File: src/rtl/mem_reader_pkg.sv
// Shared definitions for the memory read sequencer: FSM encoding and default widths.
package mem_reader_pkg;

   localparam int DEF_AWIDTH = 5;
   localparam int DEF_DWIDTH = 8;

   typedef enum logic [1:0] {
      RD_IDLE  = 2'd0,
      RD_READ  = 2'd1,
      RD_DRAIN = 2'd2,
      RD_DONE  = 2'd3
   } rd_state_e;

endpackage

File: src/rtl/mem_reader_if.sv
// Burst control, memory read port and output stream of the read sequencer.
interface mem_reader_if
   import mem_reader_pkg::*;
#(
   parameter int AWIDTH = DEF_AWIDTH,
   parameter int DWIDTH = DEF_DWIDTH
);
   logic              start;
   logic [AWIDTH-1:0] base_addr;
   logic [AWIDTH-1:0] count;
   logic              busy;
   logic              done;
   logic              mem_rd;
   logic [AWIDTH-1:0] mem_addr;
   logic [DWIDTH-1:0] mem_rdata;
   logic [DWIDTH-1:0] out_data;
   logic              out_valid;
   logic              out_ready;

   modport master (
      input  start, base_addr, count, mem_rdata, out_ready,
      output busy, done, mem_rd, mem_addr, out_data, out_valid
   );

   modport slave (
      output start, base_addr, count, mem_rdata, out_ready,
      input  busy, done, mem_rd, mem_addr, out_data, out_valid
   );
endinterface

File: src/rtl/mem_reader_fifo.sv
// Synchronous FIFO used as the output buffer; head word is presented from storage.
module sync_fifo #(
   parameter int DWIDTH = 8,
   parameter int DEPTH  = 4
) (
   input  logic                     clk,
   input  logic                     rst,
   input  logic                     wr_en,
   input  logic [DWIDTH-1:0]        wr_data,
   input  logic                     rd_en,
   output logic [DWIDTH-1:0]        rd_data,
   output logic                     full,
   output logic                     empty,
   output logic [$clog2(DEPTH):0]   count
);
   localparam int PW = $clog2(DEPTH);

   logic [DWIDTH-1:0] mem [DEPTH];
   logic [PW-1:0]     wr_ptr;
   logic [PW-1:0]     rd_ptr;
   logic              do_wr;
   logic              do_rd;

   assign empty   = (count == '0);
   assign full    = (count == (PW+1)'(DEPTH));
   assign do_rd   = rd_en & ~empty;
   // A write into a full buffer is legal when the head leaves in the same cycle.
   assign do_wr   = wr_en & (~full | do_rd);
   assign rd_data = empty ? '0 : mem[rd_ptr];

   always_ff @(posedge clk) begin
      if (rst) begin
         wr_ptr <= '0;
         rd_ptr <= '0;
         count  <= '0;
      end else begin
         if (do_wr) wr_ptr <= wr_ptr + PW'(1);
         if (do_rd) rd_ptr <= rd_ptr + PW'(1);
         case ({do_wr, do_rd})
            2'b10:   count <= count + (PW+1)'(1);
            2'b01:   count <= count - (PW+1)'(1);
            default: count <= count;
         endcase
      end
   end

   always_ff @(posedge clk) begin
      if (do_wr) mem[wr_ptr] <= wr_data;
   end
endmodule

File: src/rtl/mem_reader.sv
// Burst read sequencer: issues sequential memory reads under buffer credit and streams words out.
module mem_reader
   import mem_reader_pkg::*;
#(
   parameter int AWIDTH     = DEF_AWIDTH,
   parameter int DWIDTH     = DEF_DWIDTH,
   parameter int RD_LAT     = 1,
   parameter int FIFO_DEPTH = 4
) (
   input logic          clk,
   input logic          rst,
   mem_reader_if.master bus
);
   localparam int CW = $clog2(FIFO_DEPTH) + 1;

   rd_state_e         state;
   rd_state_e         state_nx;
   logic [AWIDTH-1:0] addr;
   logic [AWIDTH-1:0] remaining;
   logic [RD_LAT-1:0] vld_pipe;
   logic [CW-1:0]     occupancy;
   logic [CW-1:0]     in_flight;
   logic [CW:0]       credit_sum;
   logic              credit_ok;
   logic              rd_fire;
   logic              wr_fire;
   logic              pop;
   logic              fifo_empty;
   logic              fifo_full;
   logic              drained;

   always_comb begin
      in_flight = '0;
      for (int i = 0; i < RD_LAT; i++) in_flight = in_flight + CW'(vld_pipe[i]);
   end

   // Credit counts buffered words plus reads still in the memory pipe; out_ready is not used here.
   assign credit_sum = (CW+1)'(occupancy) + (CW+1)'(in_flight);
   assign credit_ok  = ~fifo_full & (credit_sum < (CW+1)'(FIFO_DEPTH));
   assign rd_fire    = (state == RD_READ) & credit_ok;
   assign wr_fire    = vld_pipe[RD_LAT-1];
   assign pop        = bus.out_valid & bus.out_ready;
   // Lookahead: the buffer empties at this edge and nothing remains in flight.
   assign drained    = (vld_pipe == '0) &
                       (fifo_empty | ((occupancy == CW'(1)) & pop));

   assign bus.mem_rd    = rd_fire;
   assign bus.mem_addr  = addr;
   assign bus.busy      = (state != RD_IDLE);
   assign bus.done      = (state == RD_DONE);
   assign bus.out_valid = ~fifo_empty;

   always_comb begin
      state_nx = state;
      case (state)
         // An empty burst still spends one cycle in DRAIN so done follows start by two cycles.
         RD_IDLE:  if (bus.start) state_nx = (bus.count == '0) ? RD_DRAIN : RD_READ;
         RD_READ:  if (rd_fire && remaining == AWIDTH'(1)) state_nx = RD_DRAIN;
         RD_DRAIN: if (drained) state_nx = RD_DONE;
         RD_DONE:  state_nx = RD_IDLE;
         default:  state_nx = RD_IDLE;
      endcase
   end

   always_ff @(posedge clk) begin
      if (rst) begin
         state     <= RD_IDLE;
         addr      <= '0;
         remaining <= '0;
         vld_pipe  <= '0;
      end else begin
         state       <= state_nx;
         vld_pipe[0] <= rd_fire;
         for (int i = 1; i < RD_LAT; i++) vld_pipe[i] <= vld_pipe[i-1];
         if (state == RD_IDLE && bus.start) begin
            addr      <= bus.base_addr;
            remaining <= bus.count;
         end else if (rd_fire) begin
            addr      <= addr + AWIDTH'(1);
            remaining <= remaining - AWIDTH'(1);
         end
      end
   end

   sync_fifo #(
      .DWIDTH (DWIDTH),
      .DEPTH  (FIFO_DEPTH)
   ) u_buf (
      .clk     (clk),
      .rst     (rst),
      .wr_en   (wr_fire),
      .wr_data (bus.mem_rdata),
      .rd_en   (pop),
      .rd_data (bus.out_data),
      .full    (fifo_full),
      .empty   (fifo_empty),
      .count   (occupancy)
   );
endmodule

File: src/flat_wrapper.sv
// flat-port wrapper written by rule: the top's interface ports become plain ports
module mem_reader_flat import mem_reader_pkg::*;
#(
   parameter int AWIDTH     = DEF_AWIDTH,
   parameter int DWIDTH     = DEF_DWIDTH,
   parameter int RD_LAT     = 1,
   parameter int FIFO_DEPTH = 4
)
  (clk, rst, bus_start, bus_base_addr, bus_count, bus_mem_rdata, bus_out_ready, bus_busy, bus_done, bus_mem_rd, bus_mem_addr, bus_out_data, bus_out_valid);
  mem_reader_if #(.AWIDTH(AWIDTH), .DWIDTH(DWIDTH)) bus_i ();
  input logic clk;
  input logic rst;
  input wire logic [$bits(bus_i.start)-1:0] bus_start;
  input wire logic [$bits(bus_i.base_addr)-1:0] bus_base_addr;
  input wire logic [$bits(bus_i.count)-1:0] bus_count;
  input wire logic [$bits(bus_i.mem_rdata)-1:0] bus_mem_rdata;
  input wire logic [$bits(bus_i.out_ready)-1:0] bus_out_ready;
  output wire logic [$bits(bus_i.busy)-1:0] bus_busy;
  output wire logic [$bits(bus_i.done)-1:0] bus_done;
  output wire logic [$bits(bus_i.mem_rd)-1:0] bus_mem_rd;
  output wire logic [$bits(bus_i.mem_addr)-1:0] bus_mem_addr;
  output wire logic [$bits(bus_i.out_data)-1:0] bus_out_data;
  output wire logic [$bits(bus_i.out_valid)-1:0] bus_out_valid;
  assign bus_i.start = bus_start;
  assign bus_i.base_addr = bus_base_addr;
  assign bus_i.count = bus_count;
  assign bus_i.mem_rdata = bus_mem_rdata;
  assign bus_i.out_ready = bus_out_ready;
  assign bus_busy = bus_i.busy;
  assign bus_done = bus_i.done;
  assign bus_mem_rd = bus_i.mem_rd;
  assign bus_mem_addr = bus_i.mem_addr;
  assign bus_out_data = bus_i.out_data;
  assign bus_out_valid = bus_i.out_valid;
  mem_reader #(.AWIDTH(AWIDTH), .DWIDTH(DWIDTH), .RD_LAT(RD_LAT), .FIFO_DEPTH(FIFO_DEPTH)) u_core (.clk(clk), .rst(rst), .bus(bus_i));
endmodule
File: config.mk
export PLATFORM = ihp-sg13g2
export DESIGN_NAME = mem_reader_flat
export DESIGN_NICKNAME = d
export VERILOG_FILES = /design/src/rtl/mem_reader_pkg.sv /design/src/rtl/mem_reader_if.sv /design/src/rtl/mem_reader_fifo.sv /design/src/rtl/mem_reader.sv /design/src/flat_wrapper.sv
export SDC_FILE = /design/constraint.sdc
export NUM_CORES = 1
export LEC_CHECK = 0
export BUFFER_PORTS_ARGS = -buffer_cell sg13g2_buf_1
export CORE_MARGIN = 17
export CORE_UTILIZATION = 52
export CTS_CLUSTER_DIAMETER = 200
export DETAILED_ROUTE_END_ITERATION = 8
export HOLD_SLACK_MARGIN = 0.05
export MAX_ROUTING_LAYER = Metal4
export PLACE_DENSITY_LB_ADDON = 0.05
export RECOVER_POWER = 100
export SLEW_MARGIN = 10
export SYNTH_ARGS = -nofsm -noshare
export SYNTH_HDL_FRONTEND = slang
export SYNTH_SLANG_ARGS = --single-unit
export TNS_END_PERCENT = 30
File: constraint.sdc
create_clock -name clk -period 1.1 [get_ports clk]
set_input_delay 0.055 -clock clk [delete_from_list [all_inputs] [get_ports clk]]
set_output_delay 0.055 -clock clk [all_outputs]
set_load 0.05 [all_outputs]
File: ihp-sg13g2_excerpts/config.mk
# From ihp-sg13g2/config.mk (excerpt)
# A value set with ?= is a default, which the design's own settings replace.
export DONT_USE_CELLS += \
sg13g2_lgcp_1 \
sg13g2_sighold \
sg13g2_slgcp_1 \
sg13g2_dfrbp_2
export IO_PLACER_V ?= Metal2
export IO_PLACER_H ?= Metal3
export CORE_MARGIN ?= 17.5
export PLACE_DENSITY ?= 0.65
export MIN_ROUTING_LAYER    ?= Metal2
export MAX_ROUTING_LAYER    ?= Metal5
File: ihp-sg13g2_excerpts/tech.lef
# From ihp-sg13g2/lef/sg13g2_tech.lef (excerpt)
LAYER Metal2
  TYPE ROUTING ;
  DIRECTION VERTICAL ;
  PITCH 0.48 ;
  WIDTH 0.20 ;
END Metal2
LAYER Metal3
  TYPE ROUTING ;
  DIRECTION HORIZONTAL ;
  PITCH 0.42 ;
  WIDTH 0.20 ;
END Metal3
LAYER Metal4
  TYPE ROUTING ;
  DIRECTION VERTICAL ;
  PITCH 0.48 ;
  WIDTH 0.20 ;
END Metal4
LAYER Metal5
  TYPE ROUTING ;
  DIRECTION HORIZONTAL ;
  PITCH 0.42 ;
  WIDTH 0.20 ;
END Metal5
# From ihp-sg13g2/lef/sg13g2_stdcell.lef (excerpt)
SITE CoreSite
  CLASS CORE ;
  SIZE 0.48 BY 3.78 ;
END CoreSite
File: ihp-sg13g2_excerpts/setRC.tcl
# From ihp-sg13g2/setRC.tcl (excerpt)
# kohm/um and pF/um, for estimates until the routed wires are extracted.
set_layer_rc -layer Metal2 -resistance 2.53519E-03 -capacitance 1.69121E-04
set_layer_rc -layer Metal3 -resistance 1.54329E-03 -capacitance 1.82832E-04
set_layer_rc -layer Metal4 -resistance 6.31424E-04 -capacitance 1.66454E-04
set_layer_rc -layer Metal5 -resistance 6.84051E-04 -capacitance 8.57431E-05
set_wire_rc -signal -resistance 2.07259E-03 -capacitance 1.73072E-04
set_wire_rc -clock -resistance 2.48603E-03 -capacitance 1.44812E-04
File: ihp-sg13g2_excerpts/cells.lib
/* Parts of the Liberty data used for synthesis and timing (excerpt, values as in the source).
   Cells: for some kinds of gate, the type with the most total area after synthesis. Some cells of
   the worst setup path after synthesis are included. Some of that path's arcs have their delay
   table, in full. Of an arc's conditions, only those that set its delay on the path are kept. Other
   cells, attributes and tables are omitted. */
/* ihp-sg13g2/lib/sg13g2_stdcell_typ_1p20V_25C.lib */
library (sg13g2_stdcell_typ_1p20V_25C) {
  delay_model : table_lookup;
  capacitive_load_unit (1,pf);
  leakage_power_unit : "1pW";
  time_unit : "1ns";
  voltage_unit : "1V";
  nom_temperature : 25;
  nom_voltage : 1.2;
  operating_conditions (sg13g2_stdcell_typ_1p20V_25C) {
    process : 1;
    temperature : 25;
    voltage : 1.2;
  }
  lu_table_template (TIMING_DELAY_7x7ds1) {
    variable_1 : input_net_transition;
    variable_2 : total_output_net_capacitance;
  }
  cell (sg13g2_and2_1) {
    area : 9.072;
    cell_leakage_power : 137.61;
    pin (X) {
      direction : "output";
      function : "(A*B)";
      max_capacitance : 0.3;
    }
    pin (A) {
      direction : "input";
      capacitance : 0.00254256;
    }
    pin (B) {
      direction : "input";
      capacitance : 0.00253612;
    }
  }
  cell (sg13g2_buf_8) {
    area : 23.5872;
    cell_leakage_power : 692.69;
    pin (X) {
      direction : "output";
      function : "A";
      max_capacitance : 2.4;
    }
    pin (A) {
      direction : "input";
      capacitance : 0.00856578;
    }
  }
  cell (sg13g2_dfrbpq_1) {
    area : 48.9888;
    cell_leakage_power : 510.516;
    pin (Q) {
      direction : "output";
      function : "IQ";
      max_capacitance : 0.3;
    }
    pin (CLK) {
      direction : "input";
      capacitance : 0.00276968;
    }
    pin (D) {
      direction : "input";
      capacitance : 0.00141962;
    }
    pin (RESET_B) {
      direction : "input";
      capacitance : 0.00508666;
    }
    ff (IQ,IQN) {
      clear : "RESET_B'";
      clocked_on : "CLK";
      next_state : "D";
    }
  }
  cell (sg13g2_mux2_2) {
    area : 19.9584;
    cell_leakage_power : 309.292;
    pin (X) {
      direction : "output";
      function : "(!S*A0)+(S*A1)";
      max_capacitance : 0.6;
      timing () {
        related_pin : "S";
        timing_sense : negative_unate;
        timing_type : combinational;
        when : "(A0 * !A1)";
        cell_fall (TIMING_DELAY_7x7ds1) {
          index_1 ("0.0186, 0.0966, 0.174, 0.3294, 0.6408, 1.263, 2.5074");
          index_2 ("0.001, 0.0468, 0.078, 0.1296, 0.216, 0.36, 0.6");
          values ( \
            "0.15996, 0.238554, 0.27659, 0.335951, 0.43254, 0.592519, 0.858846", \
            "0.193317, 0.272163, 0.310003, 0.369416, 0.466192, 0.626262, 0.892759", \
            "0.214624, 0.293276, 0.331283, 0.390525, 0.48729, 0.647503, 0.913652", \
            "0.245266, 0.323874, 0.36169, 0.42102, 0.517797, 0.677954, 0.944068", \
            "0.28999, 0.36845, 0.406695, 0.465923, 0.56268, 0.722743, 0.98889", \
            "0.352524, 0.431608, 0.469421, 0.528779, 0.62552, 0.785975, 1.05203", \
            "0.437078, 0.517357, 0.555379, 0.61486, 0.71183, 0.872073, 1.13843" \
          );
        }
      }
    }
    pin (A0) {
      direction : "input";
      capacitance : 0.00277208;
    }
    pin (A1) {
      direction : "input";
      capacitance : 0.00287527;
    }
    pin (S) {
      direction : "input";
      capacitance : 0.00504218;
    }
  }
  cell (sg13g2_nor3_2) {
    area : 16.3296;
    pin (Y) {
      direction : "output";
      function : "!(A+B+C)";
      max_capacitance : 0.6;
      timing () {
        related_pin : "C";
        timing_sense : negative_unate;
        timing_type : combinational;
        cell_rise (TIMING_DELAY_7x7ds1) {
          index_1 ("0.0186, 0.0966, 0.174, 0.3294, 0.6408, 1.263, 2.5074");
          index_2 ("0.001, 0.0468, 0.078, 0.1296, 0.216, 0.36, 0.6");
          values ( \
            "0.0462979, 0.253526, 0.390759, 0.617562, 0.997037, 1.62928, 2.68308", \
            "0.0695274, 0.282839, 0.420789, 0.648393, 1.02916, 1.66096, 2.71514", \
            "0.0837911, 0.313448, 0.451341, 0.678827, 1.05892, 1.69223, 2.74592", \
            "0.103388, 0.372808, 0.514885, 0.74282, 1.1224, 1.75539, 2.80949", \
            "0.131708, 0.469908, 0.631673, 0.872589, 1.25616, 1.88833, 2.94145", \
            "0.171893, 0.606864, 0.806901, 1.08925, 1.50625, 2.1514, 3.20189", \
            "0.229713, 0.794729, 1.05377, 1.40776, 1.91268, 2.63493, 3.73142" \
          );
        }
      }
    }
    pin (A) {
      direction : "input";
      capacitance : 0.00575969;
    }
    pin (B) {
      direction : "input";
      capacitance : 0.0057518;
    }
    pin (C) {
      direction : "input";
      capacitance : 0.00557185;
    }
  }
}
# Use of the excerpt's cells after synthesis
# synth_cells_by_type
cell_type	n	total_area_um2
dfrbpq_1	54	2645.4
mux2_2	16	319.3
buf_8	7	165.1
and2_1	15	136.1
nor3_2	2	32.7
other types (29)	141	1736.3
all cells	235	5034.8

# Cell delays on the worst setup path before layout
# Ideal clock, no wire load.
# synth_path_start
path_type	register to register
launch_clock_arrival_ns	0.0000
# synth_path_arcs
cell_type	pins	edges	in_slew_ns	fanout	load_pF	arc_delay_ns
dfrbpq_1	CLK to Q	rise to rise	0.0000	2	0.0116	0.1782
buf_8	A to X	rise to rise	0.0579	10	0.0271	0.0852
or2_2	A to X	rise to rise	0.0287	2	0.0069	0.0812
o21ai_1	A1 to Y	rise to fall	0.0290	3	0.0159	0.1137
nor3_2	C to Y	fall to rise	0.1103	8	0.0407	0.2595
mux2_2	S to X	rise to fall	0.2878	1	0.0014	0.2378
# synth_path_end
t_arrival_ns	0.9557
required_time_ns	0.9771
setup_slack_ns	0.0214

==> results by group <==
Timing
  – RSZ-0062 raised after global routing: yes
  – Clock Skew: 6.01 ps
  – Max-fanout violation count: 0
  – Peak Freq: 943 MHz
  – Fin. Hold Viols: 0
  – Final Cycle Share: 0.964
  – Final-report setup violation count: 0
  – Final Max Tran Viols: 0
  – Tmin final: 1060 ps
  – Worst setup margin: 39.2 ps
  – Worst slew margin: 0.908
  – Slew @ Worst Pin: 230 ps
  – Hold WS: 70.2 ps

Logic synthesis
  – Yosys warning count: 1
  – Synthesized area: 0.00503 mm²
  – Main flop type after synthesis: dfrbpq_1
  – Post-synthesis mux area share: 0.185
  – Xor and xnor fraction of the mapped netlist area: 0.0144
  – Compound-Gate Fraction of Synth Area: 0.0623
  – Post-synthesis simple-gate area fraction: 0.159
  – Mean Syn Cell Area: 21.4 µm²
  – #FFs+latches synth: 54
  – Mapped Cells: 235
  – Seq/Total Area, Yosys: 0.525
  – Largest family of logic cells by synthesized area: multiplexers
  – Synth unique cells: 34

Final layout
  – Design area: 0.00625 mm²
  – Core Util, Final: 0.675
  – Final #Nets: 392
  – Ant. Diodes: 0
  – Area Overhead vs Synth: 24.0%
  – Share of cells above drive strength 1: 0.135

Detailed routing
  – Total Wirelength: 8100 µm
  – DRT Pass-1 Iters: 4
  – Residual DRC: 0
  – Post-DRT Antenna Nets: 0
  – Vias: 2,025
  – Avg Vias per Cell: 5.47
  – Drt wl/cell: 21.9 µm
  – Number of DRC markers in iteration 0: 112

Floorplanning
  – Tap cells: 0
  – # rows: 25
  – Die area: 0.0175 mm²
  – Die H: 132 µm
  – Initial Utilization: 0.544
  – I/O Pins: 39
  – Die W: 132 µm
  – Core area: 0.00925 mm²

Power
  – Pleak: 0.228 µW
  – Gate power share: 0.191
  – Cell-internal power: 4060 µW
  – Switch share: 0.195
  – Max VDD drop: 5610 µV
  – Final Power: 5040 µW
  – Switching pwr: 981 µW
  – Clock power frac: 0.141
  – Power per cell area: 807 mW/mm²
  – Reg power frac: 0.668

Critical path
  – Worst Setup End Kind: output pin
  – R2R cell count: 5
  – R2r startpoint: u_core.state[0]$_SDFFE_PP0P_
  – Terminus of the critical flop-to-flop path: u_core.state[1]$_SDFFE_PP0P_
  – Worst Path Arrival: 1010 ps
  – Kind of critical path: reg -> out
  – Worst-path fanout max: 6
  – Startpoint types: flop
  – Register-to-register setup slack: 50 ps
  – CP Data Required Time: 1040 ps

Global routing
  – Vias in the first global route: 2,169
  – Global-route wire length before repair: 13,100 µm
  – Total global-route track usage: 0.0931
  – GRT Residual Overflow: 0
  – Initial antenna violation count: 0
  – Largest net degree at the start of global routing: 9

Hold path
  – Worst hold-check path type: in -> reg
  – Hold path cells: 3
  – Min-delay src: bus_count[3]
  – Hold EP: u_core.remaining[3]$_SDFFE_PP0P_

Job
  – Max Cap Viol: 0

Placement
  – RePlAce Congestion: 0.626
  – IO buf count: 38
  – Dpl ws: -69.2 ps
  – HPWL after detailed placement: 5950 µm
  – DP Area: 0.00568 mm²

Clock network
  – Reg clk slew, reported paths: 50 ps
  – Clock Latency Late Sink: 230 ps
  – H-tree depth: 3
  – CTS tree: done
  – Root Buffer: buf_4
  – CTS Buf Count: 9
  – TritonCTS Sinks: 54
  – Clk buf depth: 2

Status
  – Status: complete, no violations
[sequential cells by signal, summed over array words and instances (netlist names), named ones only]
signal	flops
u_core.bus.mem_addr	5
u_core.remaining	5
u_core.state	2
u_core.u_buf.count	3
u_core.u_buf.mem	32
u_core.u_buf.rd_ptr	2
u_core.u_buf.wr_ptr	2
u_core.vld_pipe	1
[critical path, stage by stage (launching register included)]
cell	delay, ps
dfrbpq_1	210
nor2b_1	130
and3_2	180
buf_2	120
buf_4	140
[synthesized netlist by cell type, types with 2 or more instances]
library cell,instances,area share
a21oi_1,8,0.014
a221oi_1,5,0.014
a22oi_1,3,0.0065
and2_1,15,0.027
and3_1,5,0.013
and4_1,2,0.0058
buf_1,4,0.0058
buf_8,7,0.033
dfrbpq_1,54,0.53
inv_1,8,0.0086
mux2_1,17,0.061
mux2_2,16,0.063
mux4_1,8,0.061
nand2_1,4,0.0058
nand2b_1,5,0.0090
nand3_1,6,0.011
nand3b_1,3,0.0076
nand4_1,4,0.0086
nor2_1,13,0.019
nor2b_1,4,0.0072
nor3_1,8,0.014
nor3_2,2,0.0065
nor4_1,4,0.0086
o21ai_1,15,0.027
or2_1,2,0.0036
or3_2,2,0.0058
xor2_1,4,0.012
[cells in the final DEF, fill, tap and decap left out]
cell type	n
tiehi	54
dfrbpq_1	53
buf_1	49
buf_4	18
mux2_1	17
mux2_2	16
dlygate4sd3_1	16
and2_1	15
o21ai_1	15
nor2_1	14
inv_1	10
nor3_1	9
mux4_1	8
a21oi_1	8
nand3_1	6
nand2b_1	5
a221oi_1	5
buf_2	5
buf_8	5
nor2b_1	4
nand2_1	4
nand4_1	4
xor2_1	4
nor4_1	4
and3_1	4
a22oi_1	3
nand3b_1	3
or3_2	2
and4_1	2
or2_1	2
and3_2	1
or2_2	1
nor3_2	1
xnor2_1	1
or4_1	1
dfrbpq_2	1
[per-layer routing]
metal | part of all wire | wire length [µm] | up-vias | GRT usage
Metal1 | - | - | 1119 | -
Metal2 | 0.54 | 4360 | 879 | 0.175
Metal3 | 0.44 | 3610 | 27 | 0.102
Metal4 | 0.017 | 141 | 0 | 0
Metal5 | 0 | 0 | - | -
[cells by family after synthesis]
group,after synthesis
XOR/XNOR,5
flip-flops,54
AO/OA/AOI/OAI,31
other,1
buffers and inverters,21
multiplexers,41
AND/OR/NAND/NOR,82
[per-stage QoR]
step / setup TNS, ps / cells
after global placement: -30.0 / 338
final: 0 / 370
after detailed placement: -760 / 338
after floorplan: 0 / 288
after CTS: -340 / 364
after global routing: -671 / 370
[power groups by stage]
stage                     sequential, µW  combinational [µW]  clock, µW
after floorplan                     3400                 716          0
after global placement              3410                 880          0
after detailed placement            3410                 898          0
after CTS                           3370                 958        744
after global routing                3390                1040        818
final                               3360                 964        711
[layout make-up]
class	count	area (µm²)
clock buffer	9	131
clock inverter	2	10.9
fill	434	3010
inverter	8	43.5
multi-input combinational	159	2110
sequential	54	2650
tie	54	392
timing repair buffer	84	911
[worst max-delay path by stage]
stage	slack (ps)	endpoint	depth (start not counted)	startpoint
floorplan	20	u_core.u_buf.mem[0][0]$_DFFE_PP_	5	u_core.u_buf.count[0]$_SDFFE_PP0P_
global placement	-5	u_core.u_buf.mem[0][0]$_DFFE_PP_	4	u_core.u_buf.count[0]$_SDFFE_PP0P_
detailed placement	-70	u_core.u_buf.mem[0][6]$_DFFE_PP_	4	u_core.u_buf.count[0]$_SDFFE_PP0P_
CTS	-30	u_core.u_buf.mem[2][1]$_DFFE_PP_	4	u_core.u_buf.count[1]$_SDFFE_PP0P_
global route	-70	bus_mem_rd	4	u_core.state[0]$_SDFFE_PP0P_
finish	40	bus_mem_rd	4	u_core.state[0]$_SDFFE_PP0P_
[timing repair]
| item | 4_1_cts | 5_1_grt |
|---|---|---|
| setup buffers | 2 | 3 |
| gates cloned | 0 | 0 |
| hold buffers | 13 | 3 |
| setup endpoints to repair | 35 | 43 |
| gates resized for setup | 23 | 7 |
| endpoints found under the hold margin | 17 | 4 |
| pin swaps | 4 | 4 |
Power figures use the tool's default switching activity.
